**config.mk**
```make
export PLATFORM = ihp-sg13g2
export DESIGN_NAME = mem_arbiter
export DESIGN_NICKNAME = d
export VERILOG_FILES = /design/src/rtl/mem_arbiter.sv
export SDC_FILE = /design/constraint.sdc
export NUM_CORES = 1
export LEC_CHECK = 0
export ABC_AREA = 0
export BUFFER_PORTS_ARGS = -buffer_cell sg13g2_buf_4
export CAP_MARGIN = 20
export CELL_PAD_IN_SITES_DETAIL_PLACEMENT = 2
export CELL_PAD_IN_SITES_GLOBAL_PLACEMENT = 2
export CORE_MARGIN = 25
export CORE_UTILIZATION = 32
export DETAILED_ROUTE_END_ITERATION = 12
export MAX_ROUTING_LAYER = Metal4
export PLACE_DENSITY_LB_ADDON = 0.1
export SYNTH_ARGS = -nofsm -noshare
export SYNTH_HDL_FRONTEND = slang
export SYNTH_SLANG_ARGS = --single-unit
```
**constraint.sdc**
```tcl
create_clock -name clk_in -period 8.52 [get_ports clk_in]
set_input_delay 0.426 -clock clk_in [delete_from_list [all_inputs] [get_ports clk_in]]
set_output_delay 0.426 -clock clk_in [all_outputs]
set_load 0.02 [all_outputs]
```
**src/rtl/mem_arbiter.sv**
```systemverilog
// mem_arbiter: multi-channel byte-serial arbiter for the shared 8-bit RAM/IO bus
module mem_arbiter #(
  parameter int NCH = 3,
  parameter int MAX_BYTES = 16,
  parameter int ARB_MODE = 1,
  parameter logic [1:0] IO_HI = 2'b11,
  parameter int LEN_W = $clog2(MAX_BYTES) + 1
) (
  input  logic                         clk_in,
  input  logic                         rst_in,
  input  logic                         rdy_in,
  input  logic [7:0]                   mem_din,
  output logic [7:0]                   mem_dout,
  output logic [31:0]                  mem_a,
  output logic                         mem_wr,
  input  logic                         io_buffer_full,
  input  logic [NCH-1:0]               req_valid,
  input  logic [NCH-1:0]               req_we,
  input  logic [NCH*32-1:0]            req_addr,
  input  logic [NCH*LEN_W-1:0]         req_len,
  input  logic [NCH*MAX_BYTES*8-1:0]   req_wdata,
  input  logic [NCH-1:0]               abort,
  output logic [NCH-1:0]               req_ack,
  output logic [NCH-1:0]               resp_valid,
  output logic [MAX_BYTES*8-1:0]       resp_rdata,
  output logic                         busy
);
  localparam int IW = $clog2(MAX_BYTES);
  localparam int CW = NCH > 1 ? $clog2(NCH) : 1;
  typedef enum logic [1:0] {IDLE, XFER, DRAIN, RESP} state_t;
  state_t state_q, state_d;
  logic [CW-1:0] g_q, g_d, ptr_q, ptr_d, gnt;
  logic [IW-1:0] idx_q, idx_d;
  logic [LEN_W-1:0] len_q, len_d, rlen;
  logic we_q, we_d, io_q, io_d, kill_q, kill_d, full_q, full_d;
  logic any, abort_g, stall, last;
  logic [31:0] mem_a_q, mem_a_d, raddr;
  logic [MAX_BYTES-1:0][7:0] wbuf_q, wbuf_d, rbuf_q, rbuf_d, rdata_q, rdata_d;
  logic [NCH-1:0] ack_q, ack_d;
  int c;
  // channel selection: lowest index wins, or first valid at/after ptr when rotating
  always_comb begin
    gnt = '0;
    any = 1'b0;
    c = 0;
    for (int k = 0; k < NCH; k++) begin
      c = ARB_MODE != 0 ? (int'(ptr_q) + k) % NCH : k;
      if (!any && |(req_valid & (NCH'(1) << c))) begin
        any = 1'b1;
        gnt = CW'(c);
      end
    end
    abort_g = |(abort & (NCH'(1) << g_q));
    raddr = req_addr[int'(gnt)*32 +: 32];
    rlen = req_len[int'(gnt)*LEN_W +: LEN_W];
    // a frozen cycle reuses the last sampled buffer-full level
    stall = state_q == XFER && we_q && io_q && (rdy_in ? io_buffer_full : full_q);
    last = idx_q == IW'(len_q - LEN_W'(1));
  end
  // next state plus address, byte index and buffer updates
  always_comb begin
    state_d = state_q;
    g_d = g_q;
    ptr_d = ptr_q;
    idx_d = idx_q;
    len_d = len_q;
    we_d = we_q;
    io_d = io_q;
    kill_d = kill_q;
    full_d = io_buffer_full;
    mem_a_d = mem_a_q;
    wbuf_d = wbuf_q;
    rbuf_d = rbuf_q;
    rdata_d = rdata_q;
    ack_d = '0;
    if (state_q == IDLE && any) begin
      state_d = XFER;
      g_d = gnt;
      ptr_d = ARB_MODE != 0 ? (gnt == CW'(NCH - 1) ? '0 : gnt + CW'(1)) : ptr_q;
      idx_d = '0;
      len_d = rlen == '0 ? LEN_W'(1) : (rlen > LEN_W'(MAX_BYTES) ? LEN_W'(MAX_BYTES) : rlen);
      we_d = |(req_we & (NCH'(1) << gnt));
      io_d = raddr[17:16] == IO_HI;
      kill_d = 1'b0;
      mem_a_d = raddr;
      wbuf_d = req_wdata[int'(gnt)*MAX_BYTES*8 +: MAX_BYTES*8];
      ack_d = NCH'(1) << gnt;
    end else if (state_q == XFER) begin
      if (!we_q && abort_g) state_d = IDLE;
      else begin
        kill_d = kill_q | (we_q & abort_g);
        if (!we_q && idx_q != '0) rbuf_d[idx_q - IW'(1)] = mem_din;
        if (!stall && last) state_d = we_q ? RESP : DRAIN;
        else if (!stall) begin
          idx_d = idx_q + IW'(1);
          mem_a_d = io_q ? mem_a_q : mem_a_q + 32'd1;
        end
      end
    end else if (state_q == DRAIN) begin
      if (abort_g) state_d = IDLE;
      else begin
        rbuf_d[idx_q] = mem_din;
        state_d = RESP;
        for (int i = 0; i < MAX_BYTES; i++) rdata_d[i] = LEN_W'(i) < len_q ? rbuf_d[i] : 8'h00;
      end
    end else if (state_q == RESP) state_d = IDLE;
  end
  // state and datapath registers; rdy_in low holds everything
  always_ff @(posedge clk_in or posedge rst_in) begin
    if (rst_in) begin
      state_q <= IDLE;
      g_q <= '0;
      ptr_q <= '0;
      idx_q <= '0;
      len_q <= '0;
      we_q <= 1'b0;
      io_q <= 1'b0;
      kill_q <= 1'b0;
      full_q <= 1'b0;
      mem_a_q <= '0;
      wbuf_q <= '0;
      rbuf_q <= '0;
      rdata_q <= '0;
      ack_q <= '0;
    end else if (rdy_in) begin
      state_q <= state_d;
      g_q <= g_d;
      ptr_q <= ptr_d;
      idx_q <= idx_d;
      len_q <= len_d;
      we_q <= we_d;
      io_q <= io_d;
      kill_q <= kill_d;
      full_q <= full_d;
      mem_a_q <= mem_a_d;
      wbuf_q <= wbuf_d;
      rbuf_q <= rbuf_d;
      rdata_q <= rdata_d;
      ack_q <= ack_d;
    end
  end
  // bus and handshake outputs decoded from the registered state
  always_comb begin
    mem_a = mem_a_q;
    mem_dout = state_q == XFER && we_q ? wbuf_q[idx_q] : 8'h00;
    mem_wr = state_q == XFER && we_q && !stall;
    req_ack = ack_q;
    resp_valid = state_q == RESP && !kill_q && !(rdy_in && abort_g) ? NCH'(1) << g_q : '0;
    resp_rdata = rdata_q;
    busy = state_q != IDLE;
  end
endmodule

```
# ---- Yosys cells after proc, flatten, opt, wreduce, memory -nomap -nowiden
# Cells that the tools add are included.
dict set report totals {
  register_bits 438
  inputBits 516
  out_inout_bits 176
  elab_cells 227
}
dict set report classes {
  add_sub_neg 7
  n_mul 1
  div 3
  order_cmp 21
  eq_ne 14
  shifts 8
  mux 64
  bitwise 10
  n_reduce_logical 40
}
# op n
set op_table {}
lappend op_table {{128-bit 2-to-1 mux} 5}
lappend op_table {{384-bit by 10-bit variable part select with 128-bit output} 1}
lappend op_table {{128-bit bitwise mux} 2}
lappend op_table {{32-bit 2-to-1 mux} 6}
lappend op_table {{8-bit 2-to-1 mux} 20}
lappend op_table {{96-bit by 8-bit variable part select with 32-bit output} 1}
lappend op_table {{1-bit by 32-bit << shifter with 3-bit output, first input constant} 3}
lappend op_table {{8-bit demux with 4-bit select} 2}
lappend op_table {{32-bit by 3-bit remainder unit with 32-bit output, second input constant} 2}
lappend op_table {{4-bit by 5-bit < comparator with 1-bit output, first input constant} 8}
lappend op_table {{32-bit by 1-bit adder with 32-bit output, second input constant} 1}
lappend op_table {{8-bit binary-select mux with 4-bit select} 1}
lappend op_table {{3-bit by 3-bit remainder unit with 32-bit output, second input constant} 1}
lappend op_table {{2-bit 2-to-1 mux} 11}
lappend op_table {{3-bit by 5-bit < comparator with 1-bit output, first input constant} 4}
lappend op_table {{4-bit 2-to-1 mux} 5}
lappend op_table {{3-bit bitwise AND} 5}
lappend op_table {{1-bit logical AND} 15}
lappend op_table {{3-bit OR reduction} 5}
lappend op_table {{15-bit by 6-bit variable part select with 5-bit output} 1}
lappend op_table {{6-bit AND reduction} 2}
lappend op_table {{1-bit by 5-bit < comparator with 1-bit output, first input constant} 2}
lappend op_table {{2-bit by 5-bit < comparator with 1-bit output, first input constant} 2}
lappend op_table {{4-bit by 5-bit < comparator with 1-bit output, second input constant} 2}
lappend op_table {{29 further kinds} 61}

# ---- Logic depth before layout (Yosys ltp)
# Gate-level depths: netlist (run 1).
dict set report logic_depth {
  ltp_word 16
  mapped_depth 12
}

# ---- Worst setup path after synthesis (run 1)
# OpenSTA, ideal clock, no wires.
dict set report synth_path {
  path_type {register -> output}
  from {register idx_q[0]}
  to {output mem_dout[1]}
  arrival_time_ps 1322
  t_required_ps 8094
  slack_ps 6772
  path_stages_with_launch 7
  path_cell_list {dfrbpq_1 buf_2 buf_2 buf_1 mux4_1 mux4_1 and2_1}
}
dict set report synth_between {
  elab_chain_cells 3
}
# item line
set synth_rtl {}
lappend synth_rtl {{start, declared} 33} ;# logic [IW-1:0] idx_q, idx_d;
lappend synth_rtl {{start signal, assigned} 129} ;# idx_q <= idx_d;
lappend synth_rtl {{8-bit binary-select mux with 4-bit select} 145} ;# mem_dout = state_q == XFER && we_q ? wbuf_q[idx_q] : 8'h00;
lappend synth_rtl {{8-bit 2-to-1 mux (implied by the code)} 145}
lappend synth_rtl {{8-bit 2-to-1 mux} 145}
lappend synth_rtl {{end, declared} 13} ;# output logic [7:0] mem_dout,
# Every way passes these cells. The select of a mux whose other input is x is not followed.

# ---- Worst setup path in the final report (run 1)
dict set report layout_path {
  from {register ptr_q[1]}
  to {register wbuf_q[94] in the netlist's numbering}
}
dict set report layout_between {
  elab_chain_cells 13
}
# item line
set layout_rtl {}
lappend layout_rtl {{start, declared} 32} ;# logic [CW-1:0] g_q, g_d, ptr_q, ptr_d, gnt;
lappend layout_rtl {{start signal, assigned} 128} ;# ptr_q <= ptr_d;
lappend layout_rtl {{parallel branches: the longest is 13 deep, another holds 32-bit by 3-bit remainder unit with 32-bit output} n/a}
lappend layout_rtl {{end signal, assigned} 136} ;# wbuf_q <= wbuf_d;
lappend layout_rtl {{end, declared} 38} ;# logic [MAX_BYTES-1:0][7:0] wbuf_q, wbuf_d, rbuf_q, rbuf_d, rdata_q, rdata_d;
# Several ways; the timed one is not identified.
# A chain may end at the register's enable or synchronous reset.

==> run metrics, run 1 <==
status=finished clean; Clk pin slew, worst setup/hold paths=30 ps; post-DR vias/cell=6.315; Synth top area share=48.24%; area of the multi-input gates=0.02038 mm²; hold violation total from the final report=0; Slew Limit Fails=0; cells after synthesis=2745; DRT antenna net count=0; syn_nets=3261; required time of the critical path=8680 ps; H-Tree Depth=3; I/O Buffers=691; Lkg Pwr=5326 nW; dpl hpwl=128.3 mm; Starting Density=32.25%; WL Metal2=79.68 mm; Mapped Avg Cell Area=16.17 µm²; # IOs=692; CTS buffer count=64; 1st-iter DRT viols=934; drt pass-1 iters=5; design area=0.05767 mm²; initial antenna violation count=0; Setup CP Type=reg2reg; routed wire length=151.4 mm; Max clock buf depth=3; area leader, netlist=dfrbpq_1; register bit total from synthesis=437; Cell Pwr Density=148.0 mW/mm²; Tightest Hold Check Type=reg2reg; register area=0.02141 mm²; die height=422.4 µm; post-CTS setup buffer count=0; startpoint class of the critical path=flip-flop; max-fanout violation count=0; global-route wire length before repair=217.5 mm; # fillers=8989; Seq/Total Area, Yosys=48.24%; Relative slew margins=73.03%; Reg2Reg Setup Slack=5380 ps; RSZ-0062 raised after global routing=no; Post-route DRC=0; Final #Nets=4089; CTS tree=built; DR WL Metal3=70.52 mm; synth warn=1; final worst clock skew=10.44 ps; MaxCap Viol Count=0; gr ovfl total=0; Tot GR Track Use=14.86%; Cell Area, Synth=0.04438 mm²; n_taps=0; Worst VDD drop=3.018 mV; CTS sink count=437; GPL Wtd Cong=0.7871; core area=0.1376 mm²; die footprint=0.1784 mm²; final period utilization=36.88%; Slew @ Worst Pin=676.3 ps; share of cells above drive strength 1=21.24%; root buf cell=buf_16; placed cell areas=0.05469 mm²; vias in the first global route=25.68k; die width=422.4 µm; Synth cell types=32; row cnt=98; Crit. End Element=flip-flop; setup total negative slack=0 ps; FMAX=0.3183 GHz; Metal4 WL post-DR=1.165 mm; min cycle time layout=3142 ps; WL/cell=42.35 µm; WP data arrival=3300 ps; final count of negative-setup-slack endpoints=0; Tot Pwr=8.534 mW; cts hold-fix bufs=0; DR top layer=Metal4; largest net degree at the start of global routing=9; Resized Gates After CTS=0; crit path max fanout=8; worst-skew pair later-pin latency=300 ps; Synth area leaders=dfrbpq_1 (48%), nand2_1 (9.0%), a21oi_1 (8.6%); Area Overhead vs Synth=29.93%; Vias=22.57k
## final timing paths
path                                  start     endpoint  cells past startpoint
max in group asynchronous            rst_in   wbuf_q[38]                      9
worst min register to register  wbuf_q[106]  wbuf_q[106]                      2
worst min-delay path            wbuf_q[106]  wbuf_q[106]                      2
min in group asynchronous            rst_in   rbuf_q[49]                      2
worst max register to register     ptr_q[1]   wbuf_q[94]                     16
worst max-delay path               ptr_q[1]   wbuf_q[94]                     16
## stage by stage
stage	hold WS, ps	util [%]	cells	worst slack [ps]
CTS	272.7	41.90	3573	5382
global placement	273.6	39.74	3507	5395
global route	279.4	41.90	3573	5085
floorplan	262.2	-	2745	540.4
detailed placement	278.1	39.74	3507	5237
finish	282.1	41.90	3574	5378
## cells in the mapped netlist
cell      number
or4_1          2
or3_1          3
mux4_1        40
a21oi_2        1
nor4_1         8
and2_1        37
nand2b_1      19
nor2b_1       88
xnor2_1        1
nand3_1       40
a21o_1        97
buf_1        231
or2_1         11
nor3_1        98
nand2_1      551
buf_8          5
a221oi_1      10
a21oi_1      419
a22oi_1       18
nand3b_1       3
and4_1         4
o21ai_1      243
nand4_1       16
buf_4          5
dfrbpq_1     437
inv_1         24
xor2_1         3
nor3_2         1
buf_2         66
and3_1         6
mux2_1       198
nor2_1        60
## worst max-delay path, stage by stage, from the launching register on
cell	delay [ps]
dfrbpq_1	260
nand2b_1	120
a21o_1	130
a21oi_1	170
buf_1	220
buf_1	240
buf_1	220
buf_1	190
buf_1	180
buf_1	130
buf_1	190
buf_1	200
buf_1	170
buf_1	180
buf_1	190
a21oi_1	110
o21ai_1	100
## cells in the final DEF, fill, tap and decap left out, types with 10 or more instances in the layout
master | synthesis | layout
mux2_1 | 198 | 198
a21oi_1 | 419 | 419
nor2b_1 | 88 | 88
inv_1 | 24 | 24
dfrbpq_1 | 437 | 437
buf_4 | 5 | 691
a21o_1 | 97 | 97
mux4_1 | 40 | 40
nand2_1 | 551 | 551
buf_1 | 231 | 378
and2_1 | 37 | 37
nand3_1 | 40 | 40
buf_16 | 0 | 65
o21ai_1 | 243 | 243
a221oi_1 | 10 | 10
or2_1 | 11 | 11
nor2_1 | 60 | 60
nand2b_1 | 19 | 19
nor3_1 | 98 | 98
nand4_1 | 16 | 16
a22oi_1 | 18 | 18
## flip-flops by register name, indices dropped and copies added, names as in the netlist
register    flops
full_q          1
g_q             1
idx_q           4
io_q            1
kill_q          1
len_q           5
mem_a          32
ptr_q           2
rbuf_q        128
req_ack         3
resp_rdata    128
state_q         2
wbuf_q        128
we_q            1
## report_power, final
| part | switching [mW] | internal (mW) | total (mW) |
|---|---|---|---|
| sequential | 0.320 | 3.78 | 4.10 |
| combinational | 1.49 | 1.19 | 2.68 |
| clock | 0.625 | 1.12 | 1.75 |
| total | 2.44 | 6.09 | 8.53 |
## cells by family (layout without fill, tap and decap cells)
family                    count (synthesis)  after routing  synth area share, %
buffers and inverters                   331           1159                5.850
xor gates and xnor gates                  4              4               0.1308
AOI/OAI and AO/OA                       788            788                17.11
DFF                                     437            437                48.24
and+or+nand+nor                         947            947                17.15
other                                     0              1                    0
muxes                                   238            238                11.53
## routing by layer
| metal | global-route usage (%) | vias up |
|---|---|---|
| Metal1 | - | 11490 |
| Metal2 | 25.67 | 10900 |
| Metal3 | 18.06 | 178 |
| Metal4 | 0.05630 | 0 |
| Metal5 | - | - |
## area by class of cell
class,instances,area share [%]
Sequential cell,437,37.12
Multi-Input combinational cell,1977,35.34
Timing Repair Buffer,1069,22.15
Clock buffer,66,5.154
Inverter,24,0.2265
Antenna cell,1,0.009439
Note: power is estimated with default switching activity, not from simulation.
==> inputs of run 2 (changes only) <==
CORE_UTILIZATION = 35   (was 32)
clock period = 2.9 ns   (was 8.52 ns; I/O delays follow)
==> run 2 against run 1 <==
Sequential power rose to 2.9 times the previous value. Final cell count rose by 0.45%. Via count rose by 0.97%. Count of clock-buffer cells in the layout did not move. Flip-flop and latch count did not move. Clock skew fell by 1.8 ps. Worst hold slack got worse by 220 ps. Wire length rose by 0.23%. Sequential share of layout area fell by 0.13 points.
==> run metrics, run 2 (same netlist as run 1, synthesis figures left out) <==
status=finished clean; share of cells above drive strength 1=21.67%; fin worst setup slack=610.5 ps; Worst VDD drop=11.40 mV; CTS tree=built; die height=406.1 µm; Cell Pwr Density=433.4 mW/mm²; RSZ-0062 raised after global routing=no; # IOs=692; root buf cell=buf_16; final period utilization=78.95%; worst-skew pair later-pin latency=300 ps; WP data arrival=2470 ps; Starting Density=35.54%; initial antenna violation count=0; drt pass-1 iters=5; DRT antenna net count=0; Lkg Pwr=4522 nW; dpl hpwl=128.3 mm; Slew Limit Fails=0; crit-path leading delay family=simple AND/OR/NAND/NOR gates; global-route wire length before repair=217.7 mm; startpoint class of the critical path=flip-flop; gr ovfl total=0; 1st-iter DRT viols=1183; CTS sink count=437; post-CTS setup buffer count=0; row cnt=93; Resized Gates After CTS=0; required time of the critical path=3080 ps; Max clock buf depth=3; setup total negative slack=0 ps; Worst R2R Start=mem_a[1]; min cycle time layout=2289 ps; routed wire length=151.7 mm; die width=406.1 µm; GPL Wtd Cong=0.7890; cts hold-fix bufs=0; WHS=66.05 ps; CP cell instances=and4_1, and4_1, nand4_1, nor2_1, nand3_1, o21ai_1, a21o_1; CTS buffer count=64; Area Overhead vs Synth=30.39%; Slew @ Worst Pin=612.1 ps; Relative slew margins=75.59%; Crit. End Element=flip-flop; die footprint=0.1649 mm²; MaxCap Viol Count=0; final worst clock skew=8.675 ps; Tot GR Track Use=16.12%; Final #Nets=4106; most frequent cells in the layout=buf_4 (694), nand2_1 (551), dfrbpq_1 (437); Clk pin slew, worst setup/hold paths=30 ps; critical path's largest stage delay=490 ps; crit path buf inv count=0; Post-route DRC=0; vias in the first global route=25.72k; hold violation total from the final report=0; Placement Setup Slack=676.0 ps; leading cell type in the layout, fill and taps excluded=buf_4; Tightest Hold Check Type=in2reg; max-fanout violation count=0; crit path max fanout=8; WL/cell=42.26 µm; Vias=22.79k; post-DR vias/cell=6.347; core area=0.1249 mm²; largest net degree at the start of global routing=9; FMAX=0.4368 GHz; antenna fix cells=0; # fillers=7965; Tot Pwr=25.08 mW; n_taps=0; most frequent CP cell=and4_1; H-Tree Depth=3; Crit-path slowest cell=nand4_1; crit path from=mem_a[1]; Hold Crit Start=req_wdata[332]; final count of negative-setup-slack endpoints=0; Setup CP Type=reg2reg; I/O Buffers=691
-- run 2: cell types whose count changed in the layout (fill, tap and decap cells not counted), sizes merged --
cell / before / now
antennanp: 1 / 0
buf: 1135 / 1152
-- run 2: final cells by class --
type	instances	area [µm²]	share of cell area [%]
Sequential cell	437	21410	36.99
Multi-Input combinational cell	1977	20380	35.21
Timing Repair Buffer	1086	12970	22.42
Clock buffer	66	2972	5.136
Inverter	24	136.1	0.2352
-- run 2: report_power, final --
group	internal (mW)	switching, mW
logic	3.53	4.41
registers	11.1	0.932
clock network	3.28	1.81
total	17.9	7.15
-- run 2: worst reg2reg max path: cells and delay by family (launching register included) --
kind               cells  stage delay, ps
AOI/OAI and AO/OA      2             240
and+or+nand+nor        5            1690
DFF                    1             240
-- run 2: layer usage --
layer	vias up	wire, µm	global-route usage [%]
Metal1	11540	-	-
Metal2	11040	81940	28.68
Metal3	205	68020	18.89
Metal4	0	1756	0.1014
Metal5	-	0	-
-- run 2: worst paths after layout --
check                      slack [ps]             end  cells after the start
hold / removal                     70      wbuf_q[76]                      3
hold reg to reg                   280  resp_rdata[43]                      2
setup reg to reg                  610       mem_a[27]                      7
max in group asynchronous        1810      rbuf_q[19]                      6
min in group asynchronous         240      rbuf_q[49]                      3
setup / recovery                  610       mem_a[27]                      7
-- run 2: metrics by stage --
step                instance area, µm²  cells  util [%]
global route                     57870   3590     46.34
global placement                 54900   3524     43.96
finish                           57870   3590     46.34
CTS                              57870   3590     46.34
floorplan                        44390   2745         -
detailed placement               54900   3524     43.96
==> inputs of run 3 (changes only) <==
CORE_UTILIZATION = 32   (was 35)
clock period = 2.01 ns   (was 2.9 ns; I/O delays follow)
==> run 3 against run 2 <==
Power is 46% higher. Combinational power is 49% higher. Non-clock buffer count is 132 higher. Clock skew hardly changed. Critical path depth is 1 lower. Wire length is 1.8% higher. Sequential power is 45% higher. Worst setup slack worse by 450 ps. Utilization is 3.1 points lower. First-iteration DRC count is 9.1% lower. Via count is 1.6% higher. Largest cell class unchanged.
==> run metrics, run 3 (same netlist as run 1, synthesis figures left out) <==
Area Overhead vs Synth=33.97%; row cnt=98; reg-to-reg endpoint=wbuf_q[15]; dpl hpwl=130.8 mm; Max clock buf depth=3; Worst VDD drop=14.72 mV; hold violation total from the final report=0; Setup CP Type=reg2out; Reg2Reg Setup Slack=170 ps; post-DR vias/cell=6.223; Slew @ Worst Pin=542.1 ps; Hold Path Sink=wbuf_q[3]; setup total negative slack=0 ps; status=finished clean; Clk pin slew, worst setup/hold paths=30 ps; routed wire length=154.4 mm; share of cells above drive strength 1=22.14%; Worst R2R Start=ptr_q[1]; Starting Density=32.25%; required time of the critical path=1910 ps; min cycle time layout=1848 ps; drt pass-1 iters=4; Post-route DRC=0; Cell Pwr Density=615.1 mW/mm²; FMAX=0.5412 GHz; crit path max fanout=8; worst-skew pair later-pin latency=290 ps; CTS buffer count=64; largest net degree at the start of global routing=9; gr ovfl total=0; Final #Nets=4238; # fillers=8912; root buf cell=buf_16; startpoint class of the critical path=flip-flop; antenna fix cells=0; RSZ-0062 raised after global routing=no; Vias=23.16k; max-fanout violation count=0; DRT antenna net count=0; area of the multi-input gates=0.02038 mm²; die footprint=0.1784 mm²; die width=422.4 µm; initial antenna violation count=0; MaxCap Viol Count=0; GPL Wtd Cong=0.7934; die height=422.4 µm; n_taps=0; CTS tree=built; WP data arrival=1750 ps; Relative slew margins=78.38%; core area=0.1376 mm²; hold path cells=3; final count of negative-setup-slack endpoints=0; WL/cell=41.49 µm; leading cell type in the layout, fill and taps excluded=buf_4; I/O Buffers=691; Slew Limit Fails=0; final worst clock skew=8.262 ps; global-route wire length before repair=222.2 mm; final period utilization=91.93%; CTS sink count=437; most frequent cells in the layout=buf_4 (700), nand2_1 (551), dfrbpq_1 (437); fin worst setup slack=162.2 ps; H-Tree Depth=3; Placement Setup Slack=49.20 ps; # IOs=692; Tightest Hold Check Type=in2reg; Tot GR Track Use=15.18%; Crit. End Element=output pin; vias in the first global route=26.24k; Reg2Reg Depth=10; Hold Crit Start=req_wdata[259]; Lkg Pwr=5238 nW; register area=0.02141 mm²; 1st-iter DRT viols=1075
run 3: cell types whose count changed in the layout (fill, tap and decap cells not counted), moves of 6 or more:
cell / change
buf_1: +47
buf_2: +29
buf_4: +6
buf_8: +10
dlygate4sd3_1: +40
run 3: per-stage QoR:
step	util [%]	power (mW)	cell area, µm²	hold slack (ps)	cells
2_1_floorplan	-	23.82	44390	240.8	2745
3_3_place_gp	40.53	28.94	55780	270.9	3610
3_5_place_dp	40.55	29.38	55810	278.1	3613
4_1_cts	43.18	36.86	59430	0.8681	3719
5_1_grt	43.20	38.40	59460	1.577	3722
6_report	43.20	36.57	59460	42.12	3722
run 3: worst max path at each step:
stage	slack, ps	from	cells past startpoint	to
global route	2	ptr_q[0]	13	wbuf_q[83]
floorplan	340	mem_a[2]	11	mem_a[22]
global placement	270	idx_q[1]	7	rbuf_q[122]
finish	160	idx_q[1]	6	mem_dout[5]
CTS	30	idx_q[0]	6	mem_dout[3]
detailed placement	50	ptr_q[0]	13	wbuf_q[76]
run 3: repair_timing:
| action | 4_1_cts | 5_1_grt |
|---|---|---|
| hold buffers | 40 | 0 |
| pin swaps | 0 | 1 |
| hold endpoints to repair | 44 | 0 |
| setup buffers | 0 | 3 |
| endpoints found under the setup margin | 2 | 13 |
| gates resized for setup | 1 | 2 |
| cloned | 0 | 0 |
run 3: power by group:
group	internal [mW]	switching, mW	total (mW)
combinational	5.33	6.51	11.8
clock	4.73	2.63	7.37
sequential	16.0	1.33	17.4
total	26.1	10.5	36.6
run 3: critical path, cell delays in order, from the launching register on:
cell and delay (ps):
dfrbpq_1 230, buf_1 280, buf_1 270, mux4_1 270
mux4_1 220, and2_1 90, buf_4 90
run 3: area by class of cell:
class,count,share of cell area [%]
flip-flops and latches,437,36.01
repair buffers,1218,24.48
clock buffers,66,4.998
multi-input cells,1977,34.28
inverters,24,0.2411
run 3: layer usage:
layer	vias to the layer above	track usage [%]	wire, µm
Metal1	11800	-	-
Metal2	11170	26.65	82710
Metal3	183	18.06	70410
Metal4	0	0.1220	1316
Metal5	-	-	0
